[config.mk]
export PLATFORM = asap7
export DESIGN_NAME = vmicro16_reset_seq
export DESIGN_NICKNAME = d
export VERILOG_FILES = /design/src/rtl/vmicro16_reset_seq.sv
export SDC_FILE = /design/constraint.sdc
export NUM_CORES = 1
export LEC_CHECK = 0
export BUFFER_PORTS_ARGS = -buffer_cell BUFx2_ASAP7_75t_R
export CORE_UTILIZATION = 52
export CORNER = TC
export CTS_CLUSTER_DIAMETER = 40
export DETAILED_ROUTE_END_ITERATION = 10
export PLACE_DENSITY = 0.76
export RECOVER_POWER = 25
export SKIP_CTS_REPAIR_TIMING = 1
export SYNTH_ARGS = -nofsm -noshare
export SYNTH_HDL_FRONTEND = slang
export SYNTH_SLANG_ARGS = --single-unit
export TNS_END_PERCENT = 30
[constraint.sdc]
# times in ps, capacitances in fF
create_clock -name clk -period 221 [get_ports clk]
set_clock_uncertainty 10 [all_clocks]
set_input_delay 33.15 -clock clk [delete_from_list [all_inputs] [get_ports clk]]
set_output_delay 33.15 -clock clk [all_outputs]
set_load 5 [all_outputs]
[src/rtl/vmicro16_reset_seq.sv]
// vmicro16_reset_seq
// Reset sequencer for multi-core vmicro16 SoC builds. The external pin reset
// is synchronised, every domain is held for HOLD_CYCLES, then the peripheral
// domain and each core are released in order, STAGGER cycles apart.
// A system soft reset restarts the whole sequence. Per-core soft resets hold
// one core for HOLD_CYCLES while the rest of the SoC keeps running.
// rst_cause records what started the most recent full sequence.
//
// Request signalling: soft_req and core_rst_req are level inputs sampled on
// every rising clk edge; there is no handshake or acknowledge. A request held
// high is simply seen again on every edge it stays high.
//
// All outputs come straight from flops. The only input-to-output path is the
// asynchronous assertion of the pin reset.
//
// fsm_state is a debug view of the sequencer state:
//   0 = ASSERT, 1 = RELEASE, 2 = RUN.
module vmicro16_reset_seq #(
    parameter int N_CORES     = 2,
    parameter int HOLD_CYCLES = 4,
    parameter int STAGGER     = 2,
    parameter int SYNC_STAGES = 2
) (
    input  logic               clk,
    input  logic               reset,
    input  logic               soft_req,
    input  logic [N_CORES-1:0] core_rst_req,
    output logic               periph_reset,
    output logic [N_CORES-1:0] core_reset,
    output logic               ready,
    output logic [1:0]         rst_cause,
    output logic [1:0]         fsm_state
);

    // The main counter covers both the hold phase and the full release span.
    localparam int REL_SPAN = N_CORES * STAGGER;
    localparam int CNT_MAX  = (HOLD_CYCLES > REL_SPAN) ? HOLD_CYCLES : REL_SPAN;
    localparam int CW       = $clog2(CNT_MAX + 1);
    localparam int PW       = $clog2(HOLD_CYCLES + 1);

    localparam logic [CW-1:0] HOLD_LAST = CW'(HOLD_CYCLES - 1);
    localparam logic [CW-1:0] REL_LAST  = CW'(REL_SPAN - 1);
    localparam logic [PW-1:0] PCNT_LOAD = PW'(HOLD_CYCLES);
    localparam logic [PW-1:0] PCNT_ONE  = PW'(1);

    localparam logic [1:0] CAUSE_PIN  = 2'b01;
    localparam logic [1:0] CAUSE_SOFT = 2'b10;

    typedef enum logic [1:0] {
        ST_ASSERT  = 2'd0,
        ST_RELEASE = 2'd1,
        ST_RUN     = 2'd2
    } state_t;

    // Synchroniser: all ones while the pin is low, then zeros shift through.
    logic [SYNC_STAGES-1:0] sync_q;
    logic                   rst_s;

    // Current register state.
    state_t                      state_q;
    logic [CW-1:0]               cnt_q;
    logic                        periph_q;
    logic [N_CORES-1:0]          core_q;
    logic                        ready_q;
    logic [1:0]                  cause_q;
    logic [N_CORES-1:0][PW-1:0]  pcnt_q;

    // Next-state values.
    state_t                      state_d;
    logic [CW-1:0]               cnt_d;
    logic                        periph_d;
    logic [N_CORES-1:0]          core_d;
    logic                        ready_d;
    logic [1:0]                  cause_d;
    logic [N_CORES-1:0][PW-1:0]  pcnt_d;

    // Reset synchroniser: assertion is immediate, release takes SYNC_STAGES edges.
    always_ff @(posedge clk or negedge reset) begin
        if (!reset) begin
            sync_q <= '1;
        end else begin
            sync_q <= {sync_q[SYNC_STAGES-2:0], 1'b0};
        end
    end

    assign rst_s = sync_q[SYNC_STAGES-1];

    // Next-state and output logic for the sequencer.
    always_comb begin
        state_d  = state_q;
        cnt_d    = cnt_q;
        periph_d = periph_q;
        core_d   = core_q;
        ready_d  = ready_q;
        cause_d  = cause_q;
        pcnt_d   = pcnt_q;

        // Nothing advances until the synchronised reset has been released.
        if (!rst_s) begin
            if (soft_req) begin
                // Soft reset outranks everything, including per-core requests.
                state_d  = ST_ASSERT;
                cnt_d    = '0;
                periph_d = 1'b1;
                core_d   = '1;
                ready_d  = 1'b0;
                cause_d  = CAUSE_SOFT;
                pcnt_d   = '0;
            end else begin
                case (state_q)
                    ST_ASSERT: begin
                        if (cnt_q == HOLD_LAST) begin
                            periph_d = 1'b0;
                            state_d  = ST_RELEASE;
                            cnt_d    = '0;
                        end else begin
                            cnt_d = cnt_q + 1'b1;
                        end
                    end

                    ST_RELEASE: begin
                        cnt_d = cnt_q + 1'b1;
                        // Core i drops (i+1)*STAGGER edges after the peripheral domain.
                        for (int i = 0; i < N_CORES; i++) begin
                            if (cnt_q == CW'((i + 1) * STAGGER - 1)) begin
                                core_d[i] = 1'b0;
                            end
                        end
                        if (cnt_q == REL_LAST) begin
                            ready_d = 1'b1;
                            state_d = ST_RUN;
                            cnt_d   = '0;
                        end
                    end

                    ST_RUN: begin
                        // Per-core holds: a request (re)loads the counter, the
                        // core drops on the edge the counter would reach zero.
                        for (int i = 0; i < N_CORES; i++) begin
                            if (core_rst_req[i]) begin
                                core_d[i] = 1'b1;
                                pcnt_d[i] = PCNT_LOAD;
                            end else if (pcnt_q[i] == PCNT_ONE) begin
                                core_d[i] = 1'b0;
                                pcnt_d[i] = '0;
                            end else if (pcnt_q[i] != '0) begin
                                pcnt_d[i] = pcnt_q[i] - 1'b1;
                            end
                        end
                    end

                    default: begin
                        state_d = ST_ASSERT;
                        cnt_d   = '0;
                    end
                endcase
            end
        end
    end

    // Sequencer registers; the pin reset returns everything to the power-on state.
    always_ff @(posedge clk or negedge reset) begin
        if (!reset) begin
            state_q  <= ST_ASSERT;
            cnt_q    <= '0;
            periph_q <= 1'b1;
            core_q   <= '1;
            ready_q  <= 1'b0;
            cause_q  <= CAUSE_PIN;
            pcnt_q   <= '0;
        end else begin
            state_q  <= state_d;
            cnt_q    <= cnt_d;
            periph_q <= periph_d;
            core_q   <= core_d;
            ready_q  <= ready_d;
            cause_q  <= cause_d;
            pcnt_q   <= pcnt_d;
        end
    end

    assign periph_reset = periph_q;
    assign core_reset   = core_q;
    assign ready        = ready_q;
    assign rst_cause    = cause_q;
    assign fsm_state    = state_q;

endmodule

Word level (Yosys, flattened, before mapping) --
Index checks and enable logic that the tools add are counted.
Word-level totals: register bits after elaboration 19, input bits 5, word-level logic and storage cells 74
Cells by class: $add $sub $neg 3, muxes and demuxes 28, reduce and logical (&&, ||, !) cells 20, equality and inequality tests 12, bitwise logic cells 1
Operators with widths (number):
- 2-to-1 mux 3 bit | 8
- 2-to-1 mux 6 bit | 2
- AND reduction 3 bit | 4
- AND reduction 4 bit | 3
- 2-to-1 mux 1 bit | 11
- equality test 3 x 1 -> 1 bit (second input constant) | 3
- inequality test 3 bit (second input constant) | 3
- nonzero test 3 bit | 3
- 2-to-1 mux 2 bit | 4
- inequality test 4 bit (second input constant) | 2
- nonzero test 2 bit | 4
- nonzero test 4 bit | 2
- case mux 2 bit (3 select lines) | 1
- case mux 3 bit (2 select lines) | 1
- subtractor 3 x 1 -> 3 bit (second input constant) | 2
- case mux 2 bit (2 select lines) | 1
- AND reduction 2 bit | 2
- adder 3 x 1 -> 3 bit (second input constant) | 1
- equality test 3 x 2 -> 1 bit (second input constant) | 1
- equality test 2 x 1 -> 1 bit (second input constant) | 1
- equality test 2 bit (second input constant) | 1
- logical NOT 2 bit | 1
- inequality test 2 bit (second input constant) | 1
- OR reduction 2 bit | 1
- NOT 1 bit | 1

Logic depth before layout (Yosys ltp) --
Gate-level depths: netlist of the first run.
depth in word-level cells 6, mapped depth 6, mapped depth without buffers 5

Worst setup path after synthesis of the first run --
OpenSTA, ideal clock, no wires.
path type reg2reg, from reg state_q[0] (netlist: fsm_state[0]), to reg core_q[1] (netlist: core_reset[1]), stages on the path, launching flop included 7, setup time 25.6 ps, path slack -20.9 ps, clock period less this slack 241.9 ps, data arrival time 206.3 ps, buffers on the path 1, cell sequence DFFASRHQNx1 -> BUFx12f -> INVx2 -> AND3x1 -> AO221x1 -> AOI211x1 -> AOI21x1
On the way: longest elaborated chain between the ends 3
Ends and longest elaborated chain:
- from (decl) | line 60 | state_t state_q;
- from (signal assigned) | line 172 | state_q <= state_d;
- equality test 2 bit or equality test 2 x 1 -> 1 bit (tied branches) | line 110 | case (state_q)
- inequality test 4 bit (no line) (tied with other cells)
- AND reduction 4 bit (no line) or 2-to-1 mux 2 bit (tied branches)
- to (signal assigned) | line 175 | core_q <= core_d;
- to (decl) | line 63 | logic [N_CORES-1:0] core_q;
Several ways; a longest one is shown, not always the timed one. A chain may end at the register's enable or synchronous reset.

Final worst setup path of the first run --
from reg state_q[1] (netlist: fsm_state[1]), to reg core_q[0] (netlist: core_reset[0])
The elaborated chain is that of the path after synthesis.

==> results of run 1 <==
==> worst max-delay path, delay by kind of cell, from the launching register on <==
family	cells	cell delay [ps]
and+or+nand+nor	2	59
AOI/OAI and AO/OA	2	57
DFF	1	64
buffers and inverters	2	33
==> area by class of cell <==
class	instances	area, um^2
inverters	21	1.12
well taps	40	1.17
multi-input cells	65	6.91
tie cells	20	0.875
clock buffers	4	0.292
repair buffers	37	3.51
flip-flops and latches	19	7.20
fillers	165	8.66
==> synthesized netlist by cell type (all sizes together) <==
| master | number | share of area [%] |
|---|---|---|
| AO21 | 7 | 3.8 |
| NOR2 | 1 | 0.55 |
| OR5 | 1 | 0.73 |
| AND3 | 6 | 3.3 |
| TIEHI | 1 | 0.27 |
| OAI21 | 3 | 2.2 |
| NAND2 | 6 | 3.3 |
| OA211 | 1 | 0.73 |
| XOR2 | 1 | 1.0 |
| NOR3 | 1 | 1.0 |
| TIELO | 1 | 0.27 |
| AND4 | 3 | 2.2 |
| AO22 | 4 | 3.3 |
| AND2 | 4 | 2.6 |
| DFFASRHQN | 19 | 45 |
| AOI211 | 1 | 1.1 |
| AO32 | 1 | 0.73 |
| BUF | 4 | 4.8 |
| INV | 21 | 6.5 |
| OAI22 | 4 | 3.6 |
| AOI21 | 3 | 2.2 |
| AO221 | 1 | 0.91 |
| OR3 | 9 | 4.9 |
| OA21 | 8 | 5.1 |
==> report_power, final <==
part           total [uW]  internal (uW)  switching (uW)
clock                48.5           18.5            30.0
combinational        83.8           39.8            44.0
sequential           95.7           86.9            8.77
total                 228            145            82.7
==> per-layer routing <==
metal / wire length, um / vias to the layer above / GRT usage [%]
M7: 0 / - / 0
M6: 0 / 0 / 0
M5: 11 / 0 / 2.42
M4: 27 / 12 / 1.51
M3: 143 / 68 / 11.8
M2: 101 / 640 / 13.4
M1: - / 467 / -
==> stage by stage <==
| stage | area (um^2) | TNS, ps | cells | hold slack, ps |
|---|---|---|---|---|
| floorplan | 16.8 | -38.2 | 129 | -3.52 |
| global placement | 19.9 | -2.43 | 195 | 37.8 |
| detailed placement | 19.9 | -10.5 | 195 | 38.3 |
| CTS | 20.2 | -48.0 | 199 | -18.0 |
| global route | 21.1 | -48.9 | 206 | 3.46 |
| finish | 21.1 | -17.5 | 206 | 4.25 |
==> flip-flops by register name (all words and copies together) (netlist names) <==
signal / flops
sync_q: 2
cnt_q: 3
fsm_state: 2
core_reset: 2
rst_cause: 2
periph_reset: 1
ready: 1
pcnt_q: 6
==> path summary, 6_finish.rpt <==
kind	start	endpoint
worst min register to register	sync_q[0]	sync_q[1]
max in group asynchronous	reset	fsm_state[0]
min in group clk	core_rst_req[1]	core_reset[1]
worst max-delay path	fsm_state[1]	core_reset[0]
worst max register to register	fsm_state[1]	core_reset[0]
worst min-delay path	reset	pcnt_q[3]
==> cells by family after synthesis <==
group	count (synthesis)	share of synthesized area, %
AND/OR/NAND/NOR	31	18.5
other	2	0.546
flip-flops	19	45.0
AO/OA/AOI/OAI	33	23.7
buffers and inverters	25	11.3
XOR/XNOR	1	1.00
==> cell usage in the layout, fill, tap and decap left out, drive strengths merged, types with 3 or more instances in the layout <==
cell,Yosys,final
OA21,8,8
OAI22,4,4
TIEHI,1,19
AOI21,3,3
AND2,4,4
OAI21,3,3
AO21,7,7
AND4,3,3
DFFASRHQN,19,19
AND3,6,6
OR3,9,9
BUF,4,41
AO22,4,4
INV,21,21
NAND2,6,6
==> impl_results.md, run 1 <==
- Status: finished with violations
- Failing checks: negative setup slack
- Final-report setup violation count: 6
- Yosys warnings: 1
- Worst-Margin Slew: 56.7 ps
- Initial DRT Pass Iterations: 3
- Max Clk Rate: 4440 MHz
- Min Tclk post-route: between 200 and 250 ps
- Clk Latency, worst-skew pair: 46 ps
- Vias per cell: just under 6
- Drt total wl: ~280 um
- IO Count: 13
- CTS tree: done
- Dpl ws: -5.18 ps
- Ant. Diodes: 0
- CTS Sinks: 19
- Final worst-path cycle share: 102%
- Peak supply drop: ~0.0065 V
- Largest net degree at the start of global routing: 20
- Clk slew on worst S/H paths: 32 ps
- Die Wd: 7.55 um
- Final worst slack: -4.36 ps
- Sequential fraction of the synthesis area: 45.0%
- Crit start category: register
- DRT iter0 DRCs: 24
- Slowest cell delay on critical path: 64 ps
- Data arrival time of the worst path: 259 ps
- CTS Buffer Depth: 2
- Total chip power: ~230 uW
- NumNets Final: between 150 and 200
- Post-synthesis register bit count: 19
- Critical path peak fanout: 5
- R2R depth: 6
- Hpwl dp: 214 um
- Routed wire per std cell: 1.38 um
- Placement Rows: 20
- Die H: approximately 7.5 um
- Initial core utilization: 53.8%
- Global route overflow: 0
- Mapped cell area: about 16 um^2
- CP cell instances: BUFx6f -> INVx8 -> AND2x4 -> OA211x2 -> OR5x1 -> OA21x2
- Via count: 1187
- Final hold vios: 0
- Distinct cells, synth: 29
- Post-DRT Antenna Nets: 0
- Layout Utilization: 70.9%
- Core area: 29.7 um^2
- PortBufs: 12
- Hold Crit Class: input pin to asynchronous set/reset pin
- Register-to-register setup slack: -4 ps
- GP Congestion: 0.524
- Vias in the first global route: 1065
- Share of cells above drive strength 1: 36.1%
- Inserted Clock Buffers: 3
- Synth Area per Inst: 0.144 um^2
- Die Area: between 50 and 60 um^2
- # DRC: 0
- Crit Path Category: register to register
- Critical path endpoint category: register
- RSZ-0062 raised after global routing: yes
- Area grow syn2layout: 31.7%
- CTS root buffer: BUFx2
- H-tree levels: 1
- Post-synthesis cell count: 111
- Power per cell area: 10800 nW/um^2
- Number of max-cap violations: 0
- Tot GR Track Use: 5.95%
- Worst Path Required: 255 ps
- Slowest stage cell, crit path: DFFASRHQNx1
- Final Max Tran Viols: 0
- Leakage: 0.0175 uW
- First-pass GRT wire length: 446 um
- Relative slew margins: 82.3%
(Power assumes the default switching activity.)
==> run 2, diff against run 1 <==
BUFFER_PORTS_ARGS = -buffer_cell BUFx3_ASAP7_75t_R   (was -buffer_cell BUFx2_ASAP7_75t_R)
HOLD_SLACK_MARGIN = 6.0   (was not set)
==> impl_results.md, run 2 (synthesized netlist as in run 1, its figures left out) <==
- Status: finished with violations (unchanged)
- Failing checks: negative setup slack (unchanged)
- Max Clk Rate: 4400 MHz (was 4440 MHz)
- Share of cells above drive strength 1: 36.0% (was 36.1%)
- GP Congestion: 0.530 (was 0.524)
- Hpwl dp: 217 um (was 214 um)
- Worst Path Required: 254 ps (was 255 ps)
- PortBufs: 12 (unchanged)
- Switching Fraction: 36.5% (was 36.3%)
- Vias per cell: 5.76 (about the same)
- Post-DRT Antenna Nets: 0 (unchanged)
- Number of max-cap violations: 0 (unchanged)
- Final hold vios: 0 (unchanged)
- Clk slew on worst S/H paths: 32 ps (about the same)
- Top flop regs: pcnt_q (6), cnt_q (3) (unchanged)
- RSZ-0062 raised after global routing: yes (unchanged)
- Routed wire per std cell: 1.36 um (was 1.38 um)
- Setup TNS: -21.2 ps (was -17.5 ps)
- Die Area: 57.0 um^2 (unchanged)
- Vias in the first global route: 1105 (was 1065)
- Inserted Clock Buffers: 3 (unchanged)
- NumNets Final: 170 (was 172)
- Core area: 29.7 um^2 (unchanged)
- Most common cell after layout, fill and taps aside: BUFx3
- Leakage: 0.0175 uW (about the same)
- Area grow syn2layout: 31.5% (was 31.7%)
- Critical path endpoint category: register (unchanged)
- Hold Crit Class: input pin to register (was input pin to asynchronous set/reset pin)
- Relative slew margins: 72.3% (was 82.3%)
- Most frequent cells in the layout: BUFx3 (23), INVx1 (19), DFFASRHQNx1 (19), TIEHIx1 (19), OR3x1 (9) (was INVx1 (19), DFFASRHQNx1 (19), TIEHIx1 (19), BUFx2 (17), BUFx3 (16))
- Clk Latency, worst-skew pair: 46 ps (about the same)
- Final Max Tran Viols: 0 (unchanged)
- IO Count: 13 (unchanged)
- Worst-Margin Slew: 88.6 ps (was 56.7 ps)
- Critical path peak fanout: 5 (unchanged)
- P_int: 145 uW (about the same)
- DRT iter0 DRCs: 15 (was 24)
- CTS tree: done (unchanged)
- # DRC: 0 (unchanged)
- Seq pwr share: 42.1% (was 42.0%)
- Final worst slack: -6.08 ps (was -4.36 ps)
- Final worst-path cycle share: 103% (was 102%)
- Via count: 1176 (was 1187)
- Crit Path Category: register to register (unchanged)
- Most flops, register: pcnt_q (unchanged)
- CTS Buffer Depth: 2 (unchanged)
- Final-report setup violation count: 5 (was 6)
- Layout Utilization: 70.8% (was 70.9%)
- Peak supply drop: 0.00652 V (was 0.00653 V)
- Min Tclk post-route: 227 ps (was 225 ps)
- Clock share of power: 21.4% (was 21.3%)
- Crit start category: register (unchanged)
- Power per cell area: 10900 nW/um^2 (was 10800 nW/um^2)
- CTS Sinks: 19 (unchanged)
- Max reg flops: 6 (unchanged)
- Initial core utilization: 53.8% (unchanged)
- Tot GR Track Use: 6.33% (was 5.95%)
- First-pass GRT wire length: 465 um (was 446 um)
- Ant. Diodes: 0 (unchanged)
- Die H: 7.55 um (unchanged)
- Global route overflow: 0 (unchanged)
- H-tree levels: 1 (unchanged)
- Gate power share: 36.4% (was 36.8%)
- Die Wd: 7.55 um (unchanged)
- Sw Pwr: 83.3 uW (was 82.7 uW)
- CTS root buffer: BUFx2 (unchanged)
- Placement Rows: 20 (unchanged)
- Largest net degree at the start of global routing: 20 (unchanged)
- Drt total wl: 278 um (was 284 um)
- Data arrival time of the worst path: 260 ps (was 259 ps)
- Initial DRT Pass Iterations: 2 (was 3)
-- run 2: worst max-delay path: stages (launching register included) --
cell	delay [ps]
DFFASRHQNx1	64
BUFx6f	24
INVx8	8
AND2x4	20
OA211x2	38
OR5x1	39
OA21x2	19
-- run 2: layout make-up --
cell class	instances	area, um^2
Timing Repair Buffer	35	3.47
Clock buffer	4	0.292
Tap cell	40	1.17
Multi-Input combinational cell	65	6.93
Inverter	21	1.12
Tie cell	20	0.875
Sequential cell	19	7.20
Fill cell	150	8.69
-- run 2: worst paths after layout --
path | start | endpoint | slack, ps | cells past startpoint
max | fsm_state[1] | core_reset[0] | -6 | 6
min | core_rst_req[1] | pcnt_q[4] | 7 | 3
max reg2reg | fsm_state[1] | core_reset[0] | -6 | 6
min reg2reg | sync_q[0] | sync_q[1] | 37 | 1
max in group asynchronous | reset | rst_cause[0] | 136 | 3
min in group asynchronous | reset | pcnt_q[0] | 12 | 3
-- run 2: layer usage --
metal / routed length, um / GRT usage (%) / up-vias
M1: - / - / 463
M2: 107 / 13.1 / 653
M3: 146 / 13.7 / 49
M4: 15 / 1.80 / 11
M5: 9 / 2.06 / 0
M6: 0 / 0 / 0
M7: 0 / 0 / -
-- run 2: power groups by stage --
stage	Combinational (uW)	Sequential [uW]	Clock [uW]
6_report	83.3	96.3	49.0
3_5_place_dp	80.4	98.7	0
4_1_cts	80.8	96.3	49.8
2_1_floorplan	57.9	98.2	0
3_3_place_gp	79.4	98.0	0
5_1_grt	87.3	97.1	52.3
-- run 2: metrics by stage --
stage | area, um^2 | power, uW | setup WS (ps) | hold slack [ps] | instances
after floorplan | 16.8 | 156 | -7.51 | -3.52 | 129
after global placement | 20.2 | 177 | -1.17 | 29.4 | 196
after detailed placement | 20.2 | 179 | -4.94 | 29.4 | 196
after CTS | 20.5 | 227 | -12.0 | -26.3 | 200
after global routing | 21.1 | 237 | -10.6 | 7.23 | 204
final | 21.1 | 229 | -6.08 | 7.10 | 204
==> run 3, diff against run 2 <==
CORE_UTILIZATION = 58   (was 52)
MAX_ROUTING_LAYER = M5   (was not set)
PLACE_DENSITY = 0.8   (was 0.76)
clock period = 240 ps   (was 221 ps; I/O delays follow)
==> impl_results.md, run 3 (synthesized netlist as in run 1, its figures left out) <==
- Peak supply drop: 0.00506 V (was 0.00652 V)
- Crit path top cell by count: BUFx6f
- Post-DRT Antenna Nets: 0 (unchanged)
- Leakage: 0.0152 uW (was 0.0175 uW)
- Worst Path Required: 194 ps (was 254 ps)
- Placement Rows: 19 (was 20)
- Relative slew margins: 72.3% (about the same)
- H-tree levels: 1 (unchanged)
- Global route overflow: 0 (unchanged)
- Clk Latency, worst-skew pair: 45 ps (was 46 ps)
- RSZ-0062 raised after global routing: yes (unchanged)
- Via count: 1171 (was 1176)
- # DRC: 0 (unchanged)
- CTS tree: done (unchanged)
- Hold Crit Class: input pin to register (unchanged)
- Fill cells: 136 (was 150)
- Crit start category: register (unchanged)
- Slowest stage cell, crit path: DFFASRHQNx1 (unchanged)
- Initial DRT Pass Iterations: 2 (unchanged)
- Area grow syn2layout: 23.9% (was 31.5%)
- Max reg flops: 6 (unchanged)
- Max Clk Rate: approximately 4000 MHz
- Worst-Margin Slew: 88.8 ps (was 88.6 ps)
- Final hold vios: 0 (unchanged)
- CTS Buffer Depth: 2 (unchanged)
- Top flop regs: pcnt_q (6), cnt_q (3) (unchanged)
- CTS Sinks: 19 (unchanged)
- NumNets Final: 161 (was 170)
- Dpl ws: -4.75 ps (was -4.94 ps)
- Die Wd: 7.25 um (was 7.55 um)
- PortBufs: 12 (unchanged)
- IO Count: 13 (unchanged)
- Data arrival time of the worst path: 199 ps (was 260 ps)
- Routed wire per std cell: 1.39 um (was 1.36 um)
- Status: finished with violations (unchanged)
- Most frequent cells in the layout: INVx1 (19), DFFASRHQNx1 (19), TIEHIx1 (19), BUFx3 (19), OR3x1 (9) (was BUFx3 (23), INVx1 (19), DFFASRHQNx1 (19), TIEHIx1 (19), OR3x1 (9))
- Initial core utilization: 60.2% (was 53.8%)
- Most flops, register: pcnt_q (unchanged)
- Failing checks: negative setup slack (unchanged)
- Placed cell count: 183 (was 196)
- Min Tclk post-route: 245 ps
- Final Max Tran Viols: 0 (unchanged)
- Core area: 26.6 um^2 (was 29.7 um^2)
- Power per cell area: 10300 nW/um^2 (was 10900 nW/um^2)
- CTS root buffer: BUFx2 (unchanged)
- Share of cells above drive strength 1: 31.6% (was 36.0%)
- Inserted Clock Buffers: 3 (unchanged)
- Hpwl dp: 207 um (was 217 um)
- DRT iter0 DRCs: 40 (was 15)
- Clk slew on worst S/H paths: 32 ps (about the same)
- First-pass GRT wire length: 448 um (was 465 um)
- Final worst slack: -4.80 ps (was -6.08 ps)
- Crit Path Category: register to primary output (was register to register)
- Critical path endpoint category: primary output (was register)
- Die Area: 52.6 um^2 (was 57.0 um^2)
- Ant. Diodes: 0 (unchanged)
- CP cell instances: BUFx3 -> INVx3 -> BUFx6f -> BUFx6f (was BUFx6f -> INVx8 -> AND2x4 -> OA211x2 -> OR5x1 -> OA21x2)
- Critical path peak fanout: 5 (unchanged)
- GP Congestion: 0.587 (was 0.530)
- Number of max-cap violations: 0 (unchanged)
- Final-report setup violation count: 3 (was 5)
- Post-route insts no fill: 193 (was 204)
- Drt total wl: 268 um (was 278 um)
- Tot GR Track Use: 8.83% (was 6.33%)
- Die H: 7.25 um (was 7.55 um)
- Final worst-path cycle share: 102%
- Vias per cell: 6.07 (was 5.76)
- Vias in the first global route: 1073 (was 1105)
- Slowest cell delay on critical path: 78 ps (was 64 ps)
- Largest net degree at the start of global routing: 20 (unchanged)
==> run 3: worst paths after layout <==
path                                 startpoint            end  slack (ps)  depth (start not counted)
max in group asynchronous                 reset   periph_reset         153                          3
min in group asynchronous                 reset      pcnt_q[1]          16                          3
worst max-delay path               fsm_state[0]   fsm_state[0]          -5                          4
worst min register to register        sync_q[0]      sync_q[1]          36                          1
worst min-delay path            core_rst_req[0]      pcnt_q[1]          11                          4
worst max register to register     fsm_state[0]  core_reset[0]          -3                          5
==> run 3: power breakdown <==
| part | switching (uW) | leakage [uW] | internal (uW) |
|---|---|---|---|
| clock network | 27.7 | 0.000273 | 17.0 |
| registers | 10.2 | 0.00310 | 80.0 |
| logic | 36.3 | 0.0118 | 32.3 |
==> run 3: routing by layer <==
layer | part of all wire (%) | routed length [um] | vias to the layer above | global-route usage [%]
M5 | 3.4 | 9 | 0 | 2.82
M2 | 36 | 96 | 647 | 14.4
M3 | 53 | 141 | 68 | 14.5
M4 | 7.1 | 19 | 11 | 1.38
M1 | - | - | 445 | -
M6 | 0 | 0 | 0 | -
M7 | 0 | 0 | - | -
==> run 3: layout make-up <==
class	count	area, um^2	share of cell area (%)
inverters	21	1.05	5.29
clock buffers	4	0.292	1.47
well taps	38	1.11	5.59
multi-input cells	65	6.91	34.9
tie cells	20	0.875	4.41
repair buffers	26	2.39	12.1
flip-flops and latches	19	7.20	36.3
==> run 3: worst max-delay path, delay by kind of cell (launching register included) <==
kind | cells | cell delay, ps
DFF | 1 | 78
buffers and inverters | 4 | 74
==> run 3: per-stage QoR <==
step	area (um^2)	hold WS [ps]	setup TNS, ps	util [%]	power, uW
floorplan	16.8	-0.668	0	-	143
global placement	19.0	32.5	0	71.3	155
detailed placement	19.0	32.7	-4.75	71.3	157
CTS	19.2	-22.8	-23.2	72.4	200
global route	19.8	9.08	-27.3	74.6	212
finish	19.8	11.0	-8.78	74.6	204
